This run uses the ASAP7 PDK with modified .lib files. The gates' delay, capacitance and power values were changed, so the results differ from those of the original ASAP7. The other PDK files (.lef, .gds, wire RC) are unchanged.

`config.mk`:
```
export PLATFORM = asap7
export DESIGN_NAME = btb_assoc_plru
export DESIGN_NICKNAME = d
export VERILOG_FILES = /design/src/rtl/btb_pkg.sv /design/src/rtl/plru_tree.sv /design/src/rtl/btb_assoc_plru.sv
export SDC_FILE = /design/constraint.sdc
export NUM_CORES = 1
export LEC_CHECK = 0
export BUFFER_PORTS_ARGS = -buffer_cell BUFx4_ASAP7_75t_R
export CELL_PAD_IN_SITES_DETAIL_PLACEMENT = 2
export CELL_PAD_IN_SITES_GLOBAL_PLACEMENT = 2
export CORE_MARGIN = 2.5
export CORE_UTILIZATION = 39
export CORNER = TC
export DETAILED_ROUTE_END_ITERATION = 12
export PLACE_DENSITY = 0.8
export SLEW_MARGIN = 20
export SYNTH_ARGS = -nofsm -noshare
export SYNTH_HDL_FRONTEND = slang
export SYNTH_SLANG_ARGS = --single-unit
export TC_NLDM_LIB_FILES = /design/modified/asap7sc7p5t_AO_RVT_TT_nldm_211120.lib /design/modified/asap7sc7p5t_INVBUF_RVT_TT_nldm_220122.lib /design/modified/asap7sc7p5t_OA_RVT_TT_nldm_211120.lib /design/modified/asap7sc7p5t_SIMPLE_RVT_TT_nldm_211120.lib /design/modified/asap7sc7p5t_SEQ_RVT_TT_nldm_220123.lib
```
`constraint.sdc`:
```
# times in ps, capacitances in fF
create_clock -name clk -period 1020 [get_ports clk]
set_clock_uncertainty 5 [all_clocks]
set_input_delay 102 -clock clk [delete_from_list [all_inputs] [get_ports clk]]
set_output_delay 102 -clock clk [all_outputs]
set_load 10 [all_outputs]
```
`src/rtl/btb_pkg.sv`:
```
// rtl/btb_pkg.sv - shared BTB types and PC field helpers
package btb_pkg;

  typedef enum logic {BTB_IDLE, BTB_FLUSH} btb_state_t;

  // Field types for the default LC-3b front end (4 ways, 8 sets, 16-bit PCs);
  // the RTL derives its own widths from its parameters.
  typedef logic [2:0]  btb_idx_t;
  typedef logic [11:0] btb_tag_t;
  typedef logic [1:0]  btb_way_t;
  typedef logic [2:0]  btb_plru_t;

  function automatic btb_idx_t idx_of(input logic [15:0] pc);
    return pc[3:1];
  endfunction

  function automatic btb_tag_t tag_of(input logic [15:0] pc);
    return pc[15:4];
  endfunction

endpackage

```
`src/rtl/plru_tree.sv`:
```
// rtl/plru_tree.sv - combinational heap-ordered tree-PLRU touch and victim select
module plru_tree #(
  parameter int WAYS = 4
) (
  input  logic [WAYS-2:0]         plru,
  input  logic [$clog2(WAYS)-1:0] touch_way,
  output logic [WAYS-2:0]         plru_next,
  output logic [$clog2(WAYS)-1:0] victim
);

  localparam int LVLS = $clog2(WAYS);

  // Victim and touch live in separate blocks so a touch driven by the victim never forms a loop.
  always_comb begin : find_victim
    int node;
    node   = 0;
    victim = '0;
    for (int l = 0; l < LVLS; l++) begin
      victim[LVLS-1-l] = plru[node];
      node = 2 * node + 1 + int'(plru[node]);
    end
  end

  always_comb begin : apply_touch
    int node;
    node      = 0;
    plru_next = plru;
    for (int l = 0; l < LVLS; l++) begin
      plru_next[node] = ~touch_way[LVLS-1-l];
      node = 2 * node + 1 + int'(touch_way[LVLS-1-l]);
    end
  end

endmodule

```
`src/rtl/btb_assoc_plru.sv`:
```
// rtl/btb_assoc_plru.sv - set-associative BTB with tree-PLRU replacement and flush sequencer
module btb_assoc_plru
  import btb_pkg::*;
#(
  parameter int WAYS   = 4,
  parameter int SETS   = 8,
  parameter int ADDR_W = 16
) (
  input  logic              clk,
  input  logic              rst_n,
  input  logic              lk_valid,
  input  logic [ADDR_W-1:0] lk_pc,
  output logic              rd_valid,
  output logic              rd_hit,
  output logic [ADDR_W-1:0] rd_target,
  input  logic              wb_valid,
  output logic              wb_ready,
  input  logic [ADDR_W-1:0] wb_pc,
  input  logic [ADDR_W-1:0] wb_target,
  input  logic              flush_req,
  output logic              flush_busy
);

  localparam int IDX_W  = $clog2(SETS);
  localparam int TAG_W  = ADDR_W - IDX_W - 1;
  localparam int WAY_W  = $clog2(WAYS);
  localparam int PLRU_W = WAYS - 1;

  logic [WAYS-1:0]   valid_q [SETS];
  logic [PLRU_W-1:0] plru_q  [SETS];
  logic [TAG_W-1:0]  tag_q   [SETS][WAYS];
  logic [ADDR_W-1:0] tgt_q   [SETS][WAYS];

  btb_state_t        state;
  logic [IDX_W-1:0]  flush_cnt;

  logic [IDX_W-1:0]  lk_idx, wb_idx;
  logic [TAG_W-1:0]  lk_tag, wb_tag;
  logic              unused_pc_lsb;

  assign lk_idx        = lk_pc[IDX_W:1];
  assign lk_tag        = lk_pc[ADDR_W-1:IDX_W+1];
  assign wb_idx        = wb_pc[IDX_W:1];
  assign wb_tag        = wb_pc[ADDR_W-1:IDX_W+1];
  assign unused_pc_lsb = lk_pc[0] ^ wb_pc[0];

  logic              lk_hit;
  logic [WAY_W-1:0]  lk_way;
  logic [ADDR_W-1:0] lk_tgt;

  always_comb begin
    lk_hit = 1'b0;
    lk_way = '0;
    lk_tgt = '0;
    for (int w = 0; w < WAYS; w++) begin
      if (valid_q[lk_idx][w] && tag_q[lk_idx][w] == lk_tag) begin
        lk_hit = 1'b1;
        lk_way = WAY_W'(w);
        lk_tgt = tgt_q[lk_idx][w];
      end
    end
  end

  logic              wb_hit, wb_has_free;
  logic [WAY_W-1:0]  wb_hit_way, wb_free_way, wb_victim, wb_way;

  always_comb begin
    wb_hit      = 1'b0;
    wb_hit_way  = '0;
    wb_has_free = 1'b0;
    wb_free_way = '0;
    for (int w = 0; w < WAYS; w++) begin
      if (valid_q[wb_idx][w] && tag_q[wb_idx][w] == wb_tag) begin
        wb_hit     = 1'b1;
        wb_hit_way = WAY_W'(w);
      end
      if (!valid_q[wb_idx][w] && !wb_has_free) begin
        wb_has_free = 1'b1;
        wb_free_way = WAY_W'(w);
      end
    end
  end

  assign wb_way = wb_hit ? wb_hit_way : (wb_has_free ? wb_free_way : wb_victim);

  logic [PLRU_W-1:0] lk_plru_next, wb_plru_next;
  logic [WAY_W-1:0]  lk_victim_unused;

  plru_tree #(.WAYS(WAYS)) u_lk_plru (
    .plru      (plru_q[lk_idx]),
    .touch_way (lk_way),
    .plru_next (lk_plru_next),
    .victim    (lk_victim_unused)
  );

  plru_tree #(.WAYS(WAYS)) u_wb_plru (
    .plru      (plru_q[wb_idx]),
    .touch_way (wb_way),
    .plru_next (wb_plru_next),
    .victim    (wb_victim)
  );

  logic lk_touch, wb_fire;

  assign lk_touch = lk_valid && lk_hit && (state == BTB_IDLE);
  assign wb_fire  = wb_valid && wb_ready;

  // The update's PLRU write is ordered after the lookup's so it wins on a same-set collision.
  always_ff @(posedge clk or negedge rst_n) begin
    if (!rst_n) begin
      for (int s = 0; s < SETS; s++) begin
        valid_q[s] <= '0;
        plru_q[s]  <= '0;
      end
      state      <= BTB_IDLE;
      flush_cnt  <= '0;
      flush_busy <= 1'b0;
      wb_ready   <= 1'b0;
      rd_valid   <= 1'b0;
      rd_hit     <= 1'b0;
      rd_target  <= '0;
    end else begin
      rd_valid  <= lk_valid;
      rd_hit    <= lk_touch;
      rd_target <= lk_touch ? lk_tgt : '0;
      if (lk_touch) begin
        plru_q[lk_idx] <= lk_plru_next;
      end
      if (wb_fire) begin
        valid_q[wb_idx][wb_way] <= 1'b1;
        plru_q[wb_idx]          <= wb_plru_next;
      end
      case (state)
        BTB_IDLE: begin
          wb_ready <= !flush_req;
          if (flush_req) begin
            state      <= BTB_FLUSH;
            flush_cnt  <= '0;
            flush_busy <= 1'b1;
          end
        end
        BTB_FLUSH: begin
          valid_q[flush_cnt] <= '0;
          plru_q[flush_cnt]  <= '0;
          if (flush_cnt == IDX_W'(SETS - 1)) begin
            state      <= BTB_IDLE;
            flush_busy <= 1'b0;
            wb_ready   <= 1'b1;
          end else begin
            flush_cnt <= flush_cnt + 1'b1;
          end
        end
      endcase
    end
  end

  always_ff @(posedge clk) begin
    if (wb_fire) begin
      tag_q[wb_idx][wb_way] <= wb_tag;
      tgt_q[wb_idx][wb_way] <= wb_target;
    end
  end

endmodule

```
`asap7_excerpts/config.mk`:
```
# From asap7/config.mk (excerpt)
# The design's config.mk overrides what is set with ?=.
export DONT_USE_CELLS          = *x1p*_ASAP7* *xp*_ASAP7*
export DONT_USE_CELLS          += SDF* ICG*
export IO_PLACER_H             ?= M4
export IO_PLACER_V             ?= M5
export MIN_ROUTING_LAYER       ?= M2
export MIN_CLK_ROUTING_LAYER   ?= M4
export MAX_ROUTING_LAYER       ?= M7
```
`asap7_excerpts/tech.lef`:
```
# From asap7/lef/asap7_tech_1x_201209.lef (excerpt)
LAYER M1
  TYPE ROUTING ;
  DIRECTION VERTICAL ;
  PITCH 0.036 ;
  WIDTH 0.018 ;
END M1
LAYER M2
  TYPE ROUTING ;
  DIRECTION HORIZONTAL ;
  WIDTH 0.018 ;
  PITCH 0.045 0.036 ;
END M2
LAYER M3
  TYPE ROUTING ;
  DIRECTION VERTICAL ;
  PITCH 0.036 ;
  WIDTH 0.018 ;
END M3
LAYER M4
  TYPE ROUTING ;
  DIRECTION HORIZONTAL ;
  PITCH 0.048 ;
  WIDTH 0.024 ;
END M4
LAYER M5
  TYPE ROUTING ;
  DIRECTION VERTICAL ;
  PITCH 0.048 ;
  WIDTH 0.024 ;
END M5
LAYER M6
  TYPE ROUTING ;
  DIRECTION HORIZONTAL ;
  PITCH 0.064 ;
  WIDTH 0.032 ;
END M6
LAYER M7
  TYPE ROUTING ;
  DIRECTION VERTICAL ;
  PITCH 0.064 ;
  WIDTH 0.032 ;
  TYPE ROUTING ;
  DIRECTION VERTICAL ;
END M7
# From asap7/lef/asap7sc7p5t_28_R_1x_220121a.lef (excerpt)
SITE asap7sc7p5t
  CLASS CORE ;
  SIZE 0.054 BY 0.270 ;
END asap7sc7p5t
```
`asap7_excerpts/setRC.tcl`:
```
# From asap7/setRC.tcl (excerpt)
# kohm/um and fF/um, for estimates until the routed wires are extracted.
set_layer_rc -layer M2 -resistance 4.62311E-02 -capacitance 1.84542E-01
set_layer_rc -layer M3 -resistance 3.63251E-02 -capacitance 1.53955E-01
set_layer_rc -layer M4 -resistance 2.03083E-02 -capacitance 1.89434E-01
set_layer_rc -layer M5 -resistance 1.93005E-02 -capacitance 1.71593E-01
set_layer_rc -layer M6 -resistance 1.18619E-02 -capacitance 1.76146E-01
set_layer_rc -layer M7 -resistance 1.25311E-02 -capacitance 1.47030E-01
set_wire_rc -signal -resistance 3.23151E-02 -capacitance 1.73323E-01
set_wire_rc -clock -resistance 5.13971E-02 -capacitance 1.44549E-01
```
`asap7_excerpts/modified/cells.lib`:
```
/* modified .lib (not the original values) */
/* Excerpt of the modified library that the flow read. Cells: for some kinds of gate, the type with
   the most total area after synthesis of the first run. Some cells of the worst setup path after
   synthesis of the first run are included. Delay tables are given for some arcs of that path, cut
   to the rows and columns near its slews and loads. Of an arc's conditions, only those that set its
   delay on the path are kept. The other tables are samples, cut to their first index points. Units
   and nominal conditions, the same in each file, are given once. Other cells, attributes and tables
   are omitted. */
/* /design/modified/asap7sc7p5t_AO_RVT_TT_nldm_211120.lib (modified) */
library (asap7sc7p5t_AO_RVT_TT_nldm_211120) {
  delay_model : table_lookup;
  capacitive_load_unit (1,ff);
  leakage_power_unit : "1pW";
  time_unit : "1ps";
  voltage_unit : "1V";
  nom_voltage : 0.7;
  lu_table_template (delay_template_7x7_x1) {
    variable_1 : input_net_transition;
    variable_2 : total_output_net_capacitance;
  }
  cell (AO21x1_ASAP7_75t_R) {
    area : 0.08748;
    leakage_power () {
      value : 117.693;
    }
    pin (Y) {
      direction : output;
      function : "(A1 * A2) + (B)";
    }
    pin (A1) {
      direction : input;
      capacitance : 0.733953;
    }
    pin (A2) {
      direction : input;
      capacitance : 0.752426;
    }
    pin (B) {
      direction : input;
      capacitance : 0.753373;
    }
  }
  cell (AOI21x1_ASAP7_75t_R) {
    area : 0.11664;
    pin (Y) {
      direction : output;
      function : "(!A1 * !B) + (!A2 * !B)";
      timing () {
        related_pin : "A2";
        timing_sense : negative_unate;
        timing_type : combinational;
        cell_rise (delay_template_7x7_x1) {
          index_1 ("20, 40");
          index_2 ("0.36, 0.72, 1.44");
          values ( \
            "14.8382, 16.7984, 20.4319", \
            "18.6524, 21.0349, 25.4138" \
          );
        }
      }
    }
    pin (A1) {
      direction : input;
      capacitance : 1.46853;
    }
    pin (A2) {
      direction : input;
      capacitance : 1.27154;
    }
    pin (B) {
      direction : input;
      capacitance : 1.49737;
    }
  }
}
/* /design/modified/asap7sc7p5t_INVBUF_RVT_TT_nldm_220122.lib (modified) */
library (asap7sc7p5t_INVBUF_RVT_TT_nldm_211120) {
  lu_table_template (delay_template_7x7_x1) {
    variable_1 : input_net_transition;
    variable_2 : total_output_net_capacitance;
  }
  cell (BUFx2_ASAP7_75t_R) {
    area : 0.0729;
    leakage_power () {
      value : 150.069;
    }
    pin (Y) {
      direction : output;
      function : "A";
    }
    pin (A) {
      direction : input;
      capacitance : 0.657163;
    }
  }
  cell (BUFx6f_ASAP7_75t_R) {
    area : 0.1458;
    pin (Y) {
      direction : output;
      function : "A";
      timing () {
        related_pin : "A";
        timing_sense : positive_unate;
        timing_type : combinational;
        cell_rise (delay_template_7x7_x1) {
          index_1 ("10, 20, 40, 80");
          index_2 ("5.76, 11.52");
          values ( \
            "33.5288, 41.1091", \
            "39.3953, 46.9441", \
            "48.3994, 56.0312", \
            "60.7053, 68.4698" \
          );
        }
      }
    }
    pin (A) {
      direction : input;
      capacitance : 1.47953;
    }
  }
  cell (INVx1_ASAP7_75t_R) {
    area : 0.04374;
    leakage_power () {
      value : 61.9021;
    }
    pin (Y) {
      direction : output;
      function : "!A";
      timing () {
        related_pin : "A";
        timing_sense : negative_unate;
        timing_type : combinational;
        cell_fall (delay_template_7x7_x1) {
          index_1 ("5, 10");
          index_2 ("2.88, 5.76");
          values ( \
            "15.0398, 25.7873", \
            "17.0623, 27.7716" \
          );
        }
      }
    }
    pin (A) {
      direction : input;
      capacitance : 0.793508;
    }
  }
}
/* /design/modified/asap7sc7p5t_OA_RVT_TT_nldm_211120.lib (modified) */
library (asap7sc7p5t_OA_RVT_TT_nldm_211120) {
  lu_table_template (delay_template_7x7_x1) {
    variable_1 : input_net_transition;
    variable_2 : total_output_net_capacitance;
  }
  power_lut_template (power_template_7x7_x1) {
    variable_1 : input_transition_time;
    variable_2 : total_output_net_capacitance;
  }
  cell (OA211x2_ASAP7_75t_R) {
    area : 0.11664;
    pin (Y) {
      direction : output;
      function : "(A1 * B * C) + (A2 * B * C)";
      timing () {
        related_pin : "C";
        timing_sense : positive_unate;
        timing_type : combinational;
        when : "(A1 * A2 * B)";
        cell_fall (delay_template_7x7_x1) {
          index_1 ("10, 20, 40");
          index_2 ("2.88, 5.76");
          values ( \
            "81.6074, 93.908", \
            "88.2002, 100.444", \
            "102.838, 115.157" \
          );
        }
      }
    }
    pin (A1) {
      direction : input;
      capacitance : 0.53202;
    }
    pin (A2) {
      direction : input;
      capacitance : 0.56343;
    }
    pin (B) {
      direction : input;
      capacitance : 0.429255;
    }
    pin (C) {
      direction : input;
      capacitance : 0.440855;
    }
  }
  cell (OA21x2_ASAP7_75t_R) {
    area : 0.10206;
    leakage_power () {
      value : 168.931;
    }
    pin (Y) {
      direction : output;
      function : "(A1 * B) + (A2 * B)";
      internal_power () {
        related_pin : "B";
        when : "(!A1 * A2)";
        rise_power (power_template_7x7_x1) {
          index_1 ("5, 10");
          index_2 ("1.44, 2.88");
          values ( \
            "0.224838, 0.235703", \
            "0.220045, 0.230582" \
          );
        }
      }
    }
    pin (A1) {
      direction : input;
      capacitance : 0.604606;
    }
    pin (A2) {
      direction : input;
      capacitance : 0.637531;
    }
    pin (B) {
      direction : input;
      capacitance : 0.624193;
    }
  }
}
/* /design/modified/asap7sc7p5t_SIMPLE_RVT_TT_nldm_211120.lib (modified) */
library (asap7sc7p5t_SIMPLE_RVT_TT_nldm_211120) {
  lu_table_template (delay_template_7x7_x1) {
    variable_1 : input_net_transition;
    variable_2 : total_output_net_capacitance;
  }
  power_lut_template (power_template_7x7_x1) {
    variable_1 : input_transition_time;
    variable_2 : total_output_net_capacitance;
  }
  cell (AND3x1_ASAP7_75t_R) {
    area : 0.08748;
    leakage_power () {
      value : 159.201;
    }
    pin (Y) {
      direction : output;
      function : "(A * B * C)";
      timing () {
        related_pin : "A";
        timing_sense : positive_unate;
        timing_type : combinational;
        cell_rise (delay_template_7x7_x1) {
          index_1 ("5, 10");
          index_2 ("0.72, 1.44, 2.88");
          values ( \
            "38.5496, 45.2067, 56.5914", \
            "40.8302, 47.5705, 58.8245" \
          );
        }
      }
    }
    pin (A) {
      direction : input;
      capacitance : 0.536677;
    }
    pin (B) {
      direction : input;
      capacitance : 0.503244;
    }
    pin (C) {
      direction : input;
      capacitance : 0.502584;
    }
  }
  cell (NAND2x1_ASAP7_75t_R) {
    area : 0.08748;
    leakage_power () {
      value : 125.905;
    }
    pin (Y) {
      direction : output;
      function : "(!A) + (!B)";
      internal_power () {
        related_pin : "B";
        rise_power (power_template_7x7_x1) {
          index_1 ("5, 10, 20");
          index_2 ("0.72, 1.44");
          values ( \
            "0.172567, 0.179431", \
            "0.165778, 0.171156", \
            "0.159062, 0.163154" \
          );
        }
      }
    }
    pin (A) {
      direction : input;
      capacitance : 1.0991;
    }
    pin (B) {
      direction : input;
      capacitance : 1.09927;
    }
  }
  cell (NAND2x2_ASAP7_75t_R) {
    area : 0.1458;
    pin (Y) {
      direction : output;
      function : "(!A) + (!B)";
      timing () {
        related_pin : "A";
        timing_sense : negative_unate;
        timing_type : combinational;
        cell_fall (delay_template_7x7_x1) {
          index_1 ("20, 40");
          index_2 ("1.44, 2.88");
          values ( \
            "15.2598, 18.8997", \
            "18.9521, 23.464" \
          );
        }
      }
    }
    pin (A) {
      direction : input;
      capacitance : 2.13348;
    }
    pin (B) {
      direction : input;
      capacitance : 2.26387;
    }
  }
  cell (NOR2x1_ASAP7_75t_R) {
    area : 0.08748;
    leakage_power () {
      value : 131.3;
    }
    pin (Y) {
      direction : output;
      function : "(!A * !B)";
      timing () {
        related_pin : "A";
        timing_sense : negative_unate;
        timing_type : combinational;
        cell_rise (delay_template_7x7_x1) {
          index_1 ("5, 10, 20");
          index_2 ("0.72, 1.44, 2.88");
          values ( \
            "14.529, 18.9211, 27.5735", \
            "16.8828, 21.3095, 30.007", \
            "20.62, 25.5458, 34.2899" \
          );
        }
      }
    }
    pin (A) {
      direction : input;
      capacitance : 1.1015;
    }
    pin (B) {
      direction : input;
      capacitance : 1.1189;
    }
  }
  cell (OR3x1_ASAP7_75t_R) {
    area : 0.08748;
    pin (Y) {
      direction : output;
      function : "(A) + (B) + (C)";
      timing () {
        related_pin : "C";
        timing_sense : positive_unate;
        timing_type : combinational;
        cell_fall (delay_template_7x7_x1) {
          index_1 ("20, 40, 80");
          index_2 ("0.72, 1.44");
          values ( \
            "47.6786, 53.1741", \
            "53.3211, 58.8707", \
            "61.4004, 67.1858" \
          );
        }
      }
    }
    pin (A) {
      direction : input;
      capacitance : 0.538273;
    }
    pin (B) {
      direction : input;
      capacitance : 0.503286;
    }
    pin (C) {
      direction : input;
      capacitance : 0.503547;
    }
  }
  cell (OR4x1_ASAP7_75t_R) {
    area : 0.10206;
    leakage_power () {
      value : 119.916;
    }
    pin (Y) {
      direction : output;
      function : "(A) + (B) + (C) + (D)";
    }
    pin (A) {
      direction : input;
      capacitance : 0.542519;
    }
    pin (B) {
      direction : input;
      capacitance : 0.502188;
    }
    pin (C) {
      direction : input;
      capacitance : 0.498477;
    }
    pin (D) {
      direction : input;
      capacitance : 0.516181;
    }
  }
  cell (TIEHIx1_ASAP7_75t_R) {
    area : 0.04374;
    leakage_power () {
      value : 1.2188;
    }
    pin (H) {
      direction : output;
      function : "1";
    }
  }
  cell (XNOR2x2_ASAP7_75t_R) {
    area : 0.16038;
    leakage_power () {
      value : 413.94;
    }
    pin (Y) {
      direction : output;
      function : "(A * B) + (!A * !B)";
      timing () {
        related_pin : "A";
        timing_sense : positive_unate;
        timing_type : combinational;
        when : "B";
        cell_rise (delay_template_7x7_x1) {
          index_1 ("5, 10");
          index_2 ("1.44, 2.88, 5.76");
          values ( \
            "29.4942, 34.4718, 43.0199", \
            "31.0493, 36.0262, 44.576" \
          );
        }
      }
    }
    pin (A) {
      direction : input;
      capacitance : 1.245;
    }
    pin (B) {
      direction : input;
      capacitance : 1.20365;
    }
  }
}
/* /design/modified/asap7sc7p5t_SEQ_RVT_TT_nldm_220123.lib (modified) */
library (asap7sc7p5t_SEQ_RVT_TT_nldm_220123) {
  lu_table_template (delay_template_7x7) {
    variable_1 : input_net_transition;
    variable_2 : total_output_net_capacitance;
  }
  power_lut_template (passive_power_template_7x1) {
    variable_1 : input_transition_time;
  }
  cell (DFFHQNx1_ASAP7_75t_R) {
    area : 0.2916;
    leakage_power () {
      value : 222.845;
    }
    pin (QN) {
      direction : output;
      function : "IQN";
      timing () {
        related_pin : "CLK";
        timing_sense : non_unate;
        timing_type : rising_edge;
        cell_rise (delay_template_7x7) {
          index_1 ("5, 10");
          index_2 ("0.72, 1.44, 2.88");
          values ( \
            "61.4201, 67.8036, 78.2003", \
            "63.6808, 70.0715, 80.4704" \
          );
        }
      }
    }
    pin (CLK) {
      direction : input;
      capacitance : 0.560188;
      internal_power () {
        when : "(!D * !QN)";
        fall_power (passive_power_template_7x1) {
          index_1 ("5, 10");
          values ( \
            "0.487761, 0.484844" \
          );
        }
      }
    }
    pin (D) {
      direction : input;
      capacitance : 0.65941;
    }
    ff (IQN,IQNN) {
      clocked_on : "CLK";
      next_state : "!D";
    }
  }
}
```
# results with the modified .lib
### Cells and area after synthesis of the first run, for the excerpt's cell types

Instances and area:

| cell | count | area (um2) |
|---|---|---|
| DFFHQNx1 | 896 | 261.274 |
| NAND2x1 | 734 | 64.210 |
| OA21x2 | 505 | 51.540 |
| AO21x1 | 549 | 48.027 |
| AND3x1 | 372 | 32.543 |
| BUFx2 | 442 | 32.222 |
| OA211x2 | 240 | 27.994 |
| NOR2x1 | 234 | 20.470 |
| INVx1 | 435 | 19.027 |
| AOI21x1 | 119 | 13.880 |
| OR4x1 | 113 | 11.533 |
| OR3x1 | 114 | 9.973 |
| XNOR2x2 | 48 | 7.698 |
| BUFx6f | 16 | 2.333 |
| NAND2x2 | 5 | 0.729 |
| TIEHIx1 | 1 | 0.044 |
| types not in the excerpt (34) | 952 | 142.228 |
| total | 5775 | 745.723 |

### Worst setup path after synthesis of the first run, arc by arc

OpenSTA, ideal clock, no wires.

| launch | value |
|---|---|
| kind | in2reg |
| input arrival | 102.0 ps |

Arc by arc:

| cell | arc | edges | slew at the input (ps) | fanout | load capacitance (fF) | cell delay (ps) |
|---|---|---|---|---|---|---|
| INVx1 | A to Y | rise to fall | 0.0 | 9 | 4.86 | 20.4 |
| OR3x1 | C to Y | fall to fall | 39.1 | 1 | 0.66 | 52.6 |
| BUFx2 | A to Y | fall to fall | 18.3 | 9 | 8.63 | 64.6 |
| OA222x2 | A2 to Y | fall to fall | 58.8 | 1 | 0.43 | 72.6 |
| OA211x2 | C to Y | fall to fall | 20.5 | 5 | 4.34 | 94.8 |
| OR5x1 | A to Y | fall to fall | 48.2 | 1 | 0.52 | 69.9 |
| OR4x1 | D to Y | fall to fall | 22.7 | 2 | 1.06 | 64.2 |
| OR5x1 | A to Y | fall to fall | 25.5 | 1 | 1.48 | 70.2 |
| BUFx6f | A to Y | fall to fall | 33.6 | 8 | 10.28 | 54.6 |
| INVx3 | A to Y | fall to rise | 30.2 | 6 | 3.10 | 17.6 |
| OA21x2 | A2 to Y | rise to rise | 19.7 | 1 | 1.48 | 47.9 |
| BUFx6f | A to Y | rise to rise | 25.4 | 7 | 9.29 | 46.5 |
| BUFx12f | A to Y | rise to rise | 32.3 | 10 | 12.61 | 46.7 |
| NAND2x2 | A to Y | rise to fall | 27.5 | 2 | 2.14 | 18.6 |
| BUFx6f | A to Y | fall to fall | 36.1 | 10 | 8.13 | 53.4 |
| BUFx6f | A to Y | fall to fall | 26.2 | 10 | 12.70 | 53.2 |
| AOI21x1 | A2 to Y | fall to rise | 34.5 | 1 | 0.66 | 19.5 |

| end of the path | value |
|---|---|
| data arrival time | 969.1 ps |
| required time | 979.8 ps |
| slack | 10.7 ps |

# results with the modified .lib
==> results of run 1 <==
-- power by group --
| group | internal, W | switching [W] |
|---|---|---|
| registers | 0.00149 | 0.000345 |
| clock network | 0.000445 | 0.000490 |
| logic | 0.000661 | 0.000671 |
| total | 0.00260 | 0.00151 |
-- synthesized netlist by cell type (12+ instances only) --
cell and count:
OAI21x1 67, OR2x2 26, AND2x2 96, OR4x1 113, XNOR2x2 48, AO21x1 549
BUFx2 442, BUFx3 95, OA211x2 240, OR5x1 25, AO221x1 21, DFFHQNx1 896
INVx1 435, OAI22x1 206, OA22x2 79, AO22x1 12, OR3x1 114, DFFASRHQNx1 80
NAND3x1 13, BUFx6f 16, AND4x1 39, NOR2x1 234, AOI211x1 27, NAND2x1 734
AOI21x1 119, AND3x1 372, AND5x1 17, AO32x1 57, OA21x2 505
-- final cells by class --
| class | instances | area, um2 |
|---|---|---|
| Sequential cell | 976 | 292 |
| Multi-Input combinational cell | 3798 | 390 |
| Inverter | 436 | 19.2 |
| Fill cell | 11216 | 1090 |
| Clock buffer | 70 | 24.1 |
| Tap cell | 403 | 11.8 |
| Clock inverter | 23 | 2.49 |
| Tie cell | 80 | 3.50 |
| Timing Repair Buffer | 607 | 66.3 |
-- cell usage in the layout, fill, tap and decap left out, drive strengths merged, types with 48 or more instances in the layout --
cell type  instances
OA211            240
OA22              79
AO21             549
OR3              114
OR4              113
OA21             505
OAI22            206
NOR2             236
INV              457
AND2              99
OAI21             67
DFFHQN           896
AO32              57
NAND2            739
DFFASRHQN         80
AND3             372
AOI21            119
TIEHI             80
BUF              677
XNOR2             48
-- registers in the layout (all words and copies together) (netlist names) --
name	count
rd_hit	1
rd_target	16
wb_ready	1
plru_q	24
valid_q	32
flush_busy	1
rd_valid	1
state	1
tag_q	384
tgt_q	512
flush_cnt	3
-- worst reg2reg max path: cells and delay by family (launching register included) --
family	cells	stage delay, ps
simple gates	4	335
buf+inv	2	155
flops	1	104
compound gates	7	364
-- per-stage QoR --
| step | hold WS, ps | cell area (um2) |
|---|---|---|
| 2_1_floorplan | 67.0 | 749 |
| 3_3_place_gp | 68.7 | 779 |
| 3_5_place_dp | 70.5 | 780 |
| 4_1_cts | 0.477 | 809 |
| 5_1_grt | 8.26 | 809 |
| 6_report | 20.3 | 809 |
-- worst min-delay path by stage --
| stage | from | endpoint | cells after the start |
|---|---|---|---|
| final | wb_pc[7] | tag_q[5][39] | 3 |
| after global routing | wb_pc[7] | tag_q[5][39] | 3 |
| after CTS | wb_pc[7] | tag_q[7][39] | 3 |
| after detailed placement | tgt_q[1][15] | tgt_q[1][15] | 1 |
| after global placement | tgt_q[1][0] | tgt_q[1][0] | 1 |
| after floorplan | tgt_q[1][0] | tgt_q[1][0] | 1 |
-- kinds of logic (layout without fill, tap and decap cells) --
logic type	Yosys count	after routing
flops	976	976
buf+inv	1000	1136
xor+xnor	54	54
compound gates	1940	1940
other cells	1	80
simple gates	1804	1804
-- metal layers --
layer	GRT usage [%]	wire length, um	vias up
M7	0	0	-
M3	27.9	13500	4112
M4	2.91	2990	363
M6	0	0	0
M5	1.94	588	0
M2	28.6	9420	34922
M1	-	-	20334
==> run summary, run 1 <==
status: complete, no violations
CTS HTree Levels: 2
Area contributors post-synth: DFFHQNx1, NAND2x1, OA21x2, AO21x1, AND3x1
final hold violations: 0
CP Cell Sequence: AND2x2 > AO21x1 > OA222x2 > OA211x2 > AOI21x1 > AND5x1 > AOI22x1 > OA21x2 > BUFx3 > OR4x1 > BUFx6f > NAND2x1 > OA21x2
R2R Setup Slk: 25 ps
vias in the first global route: 53,066
Yosys top cell by area: DFFHQNx1
Final Setup Violations: 0
synth warn: 1
die height: 48.7 um
post-synthesis simple-gate area fraction: 21.9%
Core ar.: 1900 um2
dpl ws: -115 ps
first-pass GRT wire length: 36,500 um
main combinational cell family by area after synthesis: compound AO/OA/AOI/OAI gates
Post-Syn Area: 746 um2
RSZ-0062 raised after global routing: false
number of max-cap violations: 0
CP max-delay cell: DFFASRHQNx1
Worst-Skew Late Latency: 205 ps
clock buffer depth: 3
clk slew on worst S/H paths: 35 ps
root buffer cell: BUFx16f
Crit Path Class: flip-flop to flip-flop
vias per cell: 9.34
gpl congestion: 0.644
RR Startpoint: valid_q[3]
DR vias: 59,731
Rows: 161
Worst EP required: 1183 ps
DR iter-0 viols: 1,568
Setup TNS: 0 ps
synth unique cells: 50
Bufs and invs on worst path: 2
layout cell share with drive strength beyond 1: 29.4%
full die area: 2370 um2
post-CTS sizing: 0
First-pass DRT Iterations: 5
Wirelength per Cell: 4.14 um
Post-CTS Setup Inserts: 0
critical path depth: 13
Final Cycle Share: 97.6%
CP Launch Type: flip-flop
Overflow after GRT: 0
Ant. Diodes: 0
Area Overhead vs Synth: 8.54%
overall power: 0.00410 W
VDD IR max: 3.43 mV
final core occ: 42.6%
Critical Path Start: valid_q[3]
Main synth FF type: DFFHQNx1
cells on worst reg2reg path: 13
DP Wirelength: 18,300 um
largest net degree at the start of global routing: 44
Post-Place Cells: 6,265
Final nets: 6,002
Mapped Avg Cell Area: 0.129 um2
FMAX: 1000 MHz
post-synthesis async set-or-reset flop share: 8.20%
post-synthesis xor/xnor area fraction: 1.16%
post-route ant nets: 0
port bufs: 70
Non-Filler Instances: 6,393
I/O pin total: 73
Tot GR Track Use: 12.8%
hold-fix buffers at CTS: 33
power per cell area: 5070 nW/um2
cell mode on critical path: OA21x2
sequential cell area fraction in the yosys report: 39.1%
CP Capture Type: flip-flop
CP Data Arrival Time: 1158 ps
Max-slew headroom: 24.4%
Starting Density: 39.3%
Yosys reg bits: 976
slowest stage delay, CP: 104 ps
Leakage: 845 nW
Reg-to-Reg End: tgt_q[0][16]
TritonCTS Sinks: 976
Worst Hold Class: input pin to flip-flop
slew of the pin with the lowest slew margin: 242 ps
Die X: 48.7 um
area share of the largest cell type after synthesis: 35.0%
fin crit period: 995 ps
worst-path fanout max: 33
Slew Viols, Final: 0
post-synthesis compound-gate area fraction: 29.2%
CP delay by family, top: compound AO/OA/AOI/OAI gates
post-synthesis adder-cell area fraction: 0%
Post-Route WL: 26,500 um
CTS tree: built
CTS Buf Count: 50
Post-Synthesis Cells: 5,775
DRC: 0
final worst slack: 24.9 ps
CP Capture Point: tgt_q[0][16]
Power figures use the tool's default switching activity.
==> inputs of run 2 (changes only) <==
- PLACE_DENSITY: 0.8 -> default
- PLACE_DENSITY_LB_ADDON: default -> 0.1
# results with the modified .lib
==> run 2 against run 1 <==
Effect of this change:
- hold slack gained 6.8 ps
- sequential power is essentially flat
- combinational power is essentially flat
- clock power grew 3.7%
- via count shrank 0.42%
==> run summary, run 2 (synthesis results as in run 1) <==
CP Data Arrival Time: 1174 ps (was 1158 ps)
port bufs: 70 (unchanged)
WL M4: 2130 um (was 2990 um)
Setup TNS: 0 ps (unchanged)
Post-Place Cells: 6,251 (was 6,265)
Slew Viols, Final: 0 (unchanged)
M3 wire len: 14,000 um (was 13,500 um)
Largest register FFs: 512 (unchanged)
Crit Path Class: flip-flop to flip-flop (unchanged)
largest net degree at the start of global routing: 48 (was 44)
Max-slew headroom: 23.3% (was 24.4%)
Biggest register: tgt_q (unchanged)
die height: 48.7 um (unchanged)
Final Cycle Share: 99.2% (was 97.6%)
Ant. Diodes: 0 (unchanged)
Worst EP required: 1182 ps (was 1183 ps)
VDD IR max: 3.39 mV (was 3.43 mV)
vias per cell: 9.30 (was 9.34)
DP Area: 777 um2 (was 780 um2)
Worst Hold Class: input pin to flip-flop (unchanged)
final core occ: 42.6% (about the same)
DR iter-0 viols: 1,173 (was 1,568)
CTS HTree Levels: 2 (unchanged)
DRC: 0 (unchanged)
slew of the pin with the lowest slew margin: 246 ps (was 242 ps)
I/O pin total: 73 (unchanged)
Non-Filler Instances: 6,398 (was 6,393)
CTS Buf Count: 52 (was 50)
CP Capture Type: flip-flop (unchanged)
status: complete, no violations (unchanged)
most common cell after layout, fill and taps aside: DFFHQNx1 (unchanged)
Area Overhead vs Synth: 8.57% (was 8.54%)
CTS tree: built (unchanged)
wire length on M2: 10,900 um (was 9420 um)
Seq pwr share: 44.3% (was 44.7%)
DR vias: 59,479 (was 59,731)
worst-path fanout max: 23 (was 33)
number of max-cap violations: 0 (unchanged)
FMAX: 989 MHz (was 1000 MHz)
RSZ-0062 raised after global routing: false (unchanged)
clock buffer depth: 3 (unchanged)
first-pass GRT wire length: 37,400 um (was 36,500 um)
Clock power frac: 23.5% (was 22.8%)
Sw Share: 36.5% (was 36.7%)
root buffer cell: BUFx16f (unchanged)
cells on worst reg2reg path: 11 (was 13)
Worst-Skew Late Latency: 212 ps (was 205 ps)
TritonCTS Sinks: 976 (unchanged)
power per cell area: 5100 nW/um2 (was 5070 nW/um2)
Post-Route WL: 27,600 um (was 26,500 um)
Tot GR Track Use: 13.3% (was 12.8%)
final hold violations: 0 (unchanged)
Leakage: 841 nW (was 845 nW)
post-route ant nets: 0 (unchanged)
fin crit period: 1012 ps (was 995 ps)
Final Setup Violations: 0 (unchanged)
Core ar.: 1900 um2 (unchanged)
overall power: 0.00413 W (was 0.00410 W)
clk slew on worst S/H paths: 35 ps (about the same)
biggest regs: tgt_q x512, tag_q x384, valid_q x32 (unchanged)
Min-Delay Path Depth: 3 (unchanged)
Starting Density: 39.3% (unchanged)
Comb power frac: 32.2% (was 32.5%)
Rows: 161 (unchanged)
Die X: 48.7 um (unchanged)
DP Wirelength: 19,100 um (was 18,300 um)
Design Area, Final: 810 um2 (was 809 um2)
Final nets: 6,008 (was 6,002)
First-pass DRT Iterations: 6 (was 5)
Wirelength per Cell: 4.31 um (was 4.14 um)
full die area: 2370 um2 (unchanged)
most frequent cells in the layout: DFFHQNx1, NAND2x1, AO21x1 (unchanged)
vias in the first global route: 51,798 (was 53,066)
CP Launch Type: flip-flop (unchanged)
gpl congestion: 0.617 (was 0.644)
layout cell share with drive strength beyond 1: 29.4% (about the same)
Overflow after GRT: 0 (unchanged)
net switching power: 0.00151 W (about the same)
Cell Int Power: 0.00262 W (was 0.00260 W)
run 2: changes by cell type in the layout (fill, tap and decap cells not counted), moves of 2 or more:
| cell | delta |
|---|---|
| BUFx10 | -2 |
| BUFx2 | +14 |
| BUFx3 | -4 |
| INVx3 | -2 |
| BUFx24 | -2 |
run 2: power groups by stage:
stage	clock network (W)	logic (W)	registers (W)
finish	0.000970	0.00133	0.00183
global route	0.00101	0.00138	0.00185
CTS	0.000976	0.00132	0.00183
detailed placement	0	0.00131	0.00187
global placement	0	0.00129	0.00187
floorplan	0	0.00112	0.00183
run 2: cell type report:
| type | instances | area, um2 |
|---|---|---|
| Clock buffer | 72 | 25.3 |
| Clock inverter | 22 | 3.09 |
| Fill cell | 11349 | 1090 |
| Inverter | 436 | 19.2 |
| Multi-Input combinational cell | 3798 | 390 |
| Sequential cell | 976 | 292 |
| Tap cell | 403 | 11.8 |
| Tie cell | 80 | 3.50 |
| Timing Repair Buffer | 611 | 64.8 |
run 2: critical path, cell delays in order, from the launching register on:
cell and delay, ps:
DFFASRHQNx1 103, AND2x2 61, AO21x1 28, OA222x2 62, OA211x2 109, OR5x1 78
OR4x1 71, OA222x2 85, AND2x4 66, NAND2x1 61, BUFx3 125, OA21x2 91
run 2: layer usage:
metal  vias up  part of all wire, %  global-route usage, %
M2       35595                   40                   31.0
M3        3240                   51                   29.0
M6           2               0.0036                      0
M5           4                  2.1                   1.90
M7           -                0.011                      0
M1       20344                    -                      -
M4         294                  7.7                   2.19
run 2: timing repair:
action	in CTS	in global routing
hold buffers	48	0
setup endpoints to repair	0	35
endpoints found under the hold margin	295	0
setup buffers	0	1
run 2: worst paths after layout:
path | from | end | slack (ps)
min reg2reg | tgt_q[7][15] | tgt_q[7][15] | 70
max reg2reg | valid_q[3] | tag_q[1][46] | 8
min in group asynchronous | rst_n | plru_q[0] | 32
min | wb_target[3] | tgt_q[0][51] | 27
max in group asynchronous | rst_n | valid_q[5] | 776
max | valid_q[3] | tag_q[1][46] | 8
run 2: metrics by stage:
stage | hold slack (ps) | setup slack [ps]
floorplan | 67.0 | 10.7
global placement | 69.4 | -142
detailed placement | 70.1 | -142
CTS | 0.0673 | 26.1
global route | 11.7 | 1.17
finish | 27.0 | 8.39
==> inputs of run 3 (changes only) <==
- CORE_UTILIZATION: 39 -> 38
- SYNTH_HIERARCHICAL: default -> 1
- SYNTH_MINIMUM_KEEP_SIZE: default -> 0
# results with the modified .lib
==> run 3 against run 2 <==
Effect of this change:
- via count is 11% higher
- hold slack improved by 2.3 ps
- critical path type is now input pin to flip-flop
- total power is 0.33% higher
- utilization fell by 1.5 points
- synthesized cell count up 6.2%
- critical endpoint is now plru_q[20]
- final area grew 0.42%
- largest cell class unchanged
- first-iteration DRC count up 35%
- non-clock buffer count down 62
- wire length rose by 12%
- flip-flop and latch count is the same
- sequential share of layout area decreased by 0.15 points
==> run summary, run 3 <==
status: complete, no violations (unchanged)
Final Cycle Share: 100% (was 99.2%)
Hold Path Sink: rd_valid (was tgt_q[0][51])
Core ar.: 1980 um2 (was 1900 um2)
Leakage: 847 nW (was 841 nW)
worst-path fanout max: 35 (was 23)
Ant. Diodes: 0 (unchanged)
clk slew on worst S/H paths: 33 ps (was 35 ps)
VDD IR max: 1.88 mV (was 3.39 mV)
Worst Hold Class: input pin to flip-flop (unchanged)
Design Area, Final: 813 um2 (was 810 um2)
Worst EP required: 1177 ps (was 1182 ps)
layout cell share with drive strength beyond 1: 19.8% (was 29.4%)
biggest regs: tgt_q x512, tag_q x384, valid_q x32 (unchanged)
Post-Place Cells: 6,414 (was 6,251)
Mapped Avg Cell Area: 0.124 um2 (was 0.129 um2)
Non-Filler Instances: 6,548 (was 6,398)
CTS HTree Levels: 2 (unchanged)
Min-Delay Path Depth: 4 (was 3)
vias in the first global route: 56,531 (was 51,798)
Final Setup Violations: 0 (unchanged)
DP Area: 782 um2 (was 777 um2)
I/O pin total: 73 (unchanged)
final core occ: 41.1% (was 42.6%)
Post-Syn Area: 760 um2 (was 746 um2)
Crit Path Class: input pin to flip-flop (was flip-flop to flip-flop)
Biggest register: tgt_q (unchanged)
clock buffer depth: 3 (unchanged)
Reg-to-Reg End: plru_q[20] (was tag_q[1][46])
CP delay by family, top: simple AND/OR/NAND/NOR gates (was compound AO/OA/AOI/OAI gates)
full die area: 2470 um2 (was 2370 um2)
Worst-Skew Late Latency: 203 ps (was 212 ps)
slowest stage delay, CP: 117 ps (was 125 ps)
worst hold start: lk_valid (was wb_target[3])
Die X: 49.7 um (was 48.7 um)
cells on worst reg2reg path: 12 (was 11)
number of max-cap violations: 0 (unchanged)
CP Cell Sequence: BUFx4 > BUFx3 > NAND2x1 > OA33x2 > AND3x1 > NOR2x1 > OR4x1 > OR5x1 > BUFx3 > AND4x1 > BUFx6f > BUFx3 > OAI21x1 > AO22x1 (was AND2x2 > AO21x1 > OA222x2 > OA211x2 > OR5x1 > OR4x1 > OA222x2 > AND2x4 > NAND2x1 > BUFx3 > OA21x2)
Max-slew headroom: 16.5% (was 23.3%)
worst hold slack: 29.3 ps (was 27.0 ps)
Post-Route WL: 30,800 um (was 27,600 um)
first-pass GRT wire length: 41,600 um (was 37,400 um)
Wirelength per Cell: 4.70 um (was 4.31 um)
Largest register FFs: 512 (unchanged)
final hold violations: 0 (unchanged)
post-route ant nets: 0 (unchanged)
Area Overhead vs Synth: 6.92% (was 8.57%)
RR Startpoint: tag_q[2][22] (was valid_q[3])
Critical Path Start: lk_pc[2] (was valid_q[3])
Overflow after GRT: 0 (unchanged)
DP Wirelength: 19,200 um (was 19,100 um)
DR vias: 65,964 (was 59,479)
DRC: 0 (unchanged)
Rows: 164 (was 161)
Tot GR Track Use: 14.2% (was 13.3%)
Bufs and invs on worst path: 5 (was 1)
Final nets: 6,146 (was 6,008)
RSZ-0062 raised after global routing: false (unchanged)
cell mode on critical path: BUFx3 (was OA222x2)
root buffer cell: BUFx16f (unchanged)
CP Launch Type: input pin (was flip-flop)
port bufs: 70 (unchanged)
CTS tree: built (unchanged)
FMAX: 980 MHz (was 989 MHz)
Setup TNS: 0 ps (unchanged)
Starting Density: 38.5% (was 39.3%)
Post-Synthesis Cells: 6,134 (was 5,775)
most frequent cells in the layout: AND4x1, DFFHQNx1, AO21x1 (was DFFHQNx1, NAND2x1, AO21x1)
synth warn: 34 (was 1)
CTS Buf Count: 53 (was 52)
gpl congestion: 0.610 (was 0.617)
DR iter-0 viols: 1,579 (was 1,173)
die height: 49.7 um (was 48.7 um)
CP Data Arrival Time: 1177 ps (was 1174 ps)
power per cell area: 5100 nW/um2 (about the same)
fin crit period: 1020 ps (was 1012 ps)
First-pass DRT Iterations: 5 (was 6)
R2R Setup Slk: 18 ps (was 8 ps)
most common cell after layout, fill and taps aside: AND4x1 (was DFFHQNx1)
largest net degree at the start of global routing: 110 (was 48)
CP max-delay cell: OR5x1 (was BUFx3)
TritonCTS Sinks: 976 (unchanged)
CP Capture Type: flip-flop (unchanged)
vias per cell: 10.1 (was 9.30)
slew of the pin with the lowest slew margin: 267 ps (was 246 ps)
Slew Viols, Final: 0 (unchanged)
## run 3: cell types whose count changed in the layout (fill, tap and decap cells not counted), moves of 309 or more
cell | previous run | this run
AND3x1 | 372 | 48
AND4x1 | 39 | 911
AO21x1 | 549 | 858
INVx1 | 431 | 798
NAND2x1 | 734 | 317
OA21x2 | 505 | 66
## run 3: layer usage
layer	up-vias	part of all wire [%]	GRT usage [%]	routed length [um]
M2	39380	38	32.8	11800
M1	21813	-	-	-
M3	4359	50	30.2	15300
M6	8	0.0098	0	3
M5	10	2.5	2.33	773
M4	394	9.3	2.93	2860
M7	-	0.026	0.0155	8
## run 3: worst max path at each step
stage	endpoint	slack (ps)	cells after the start
after floorplan	plru_q[14]	-1	20
after global placement	plru_q[20]	-165	14
after detailed placement	plru_q[20]	-163	14
after CTS	plru_q[20]	44	12
after global routing	plru_q[18]	16	14
final	plru_q[20]	0.03	14
## run 3: metrics by stage
| step | power, W | setup slack (ps) |
|---|---|---|
| 2_1_floorplan | 0.00294 | -0.974 |
| 3_3_place_gp | 0.00318 | -165 |
| 3_5_place_dp | 0.00319 | -163 |
| 4_1_cts | 0.00412 | 43.6 |
| 5_1_grt | 0.00425 | 15.8 |
| 6_report | 0.00414 | 0.0329 |
## run 3: worst register-to-register path, stage delays in order (launching register included)
cell	delay [ps]
DFFHQNx1	97
NAND2x1	23
OA211x2	94
OR4x1	77
XNOR2x2	45
OR4x1	62
OR5x1	122
BUFx3	98
AND4x1	73
BUFx6f	90
BUFx3	103
OAI21x1	40
AO22x1	35
## run 3: power breakdown
part           internal [W]  switching [W]  leakage (nW)  total, W
sequential          0.00153       0.000274           206   0.00180
clock              0.000470       0.000499          47.6  0.000969
combinational      0.000536       0.000834           593   0.00137
## run 3: repair_timing
item / CTS / global route
hold buffers: 30 / 0
setup buffers: 0 / 0
hold endpoints to repair: 209 / 0
## run 3: final cells by class
| cell class | count | area [um2] |
|---|---|---|
| Multi-Input combinational cell | 3633 | 378 |
| Tap cell | 411 | 12.0 |
| Fill cell | 11835 | 1160 |
| Tie cell | 80 | 3.50 |
| Clock buffer | 73 | 25.8 |
| Clock inverter | 26 | 2.26 |
| Sequential cell | 976 | 292 |
| Inverter | 800 | 35.3 |
| Timing Repair Buffer | 549 | 64.6 |
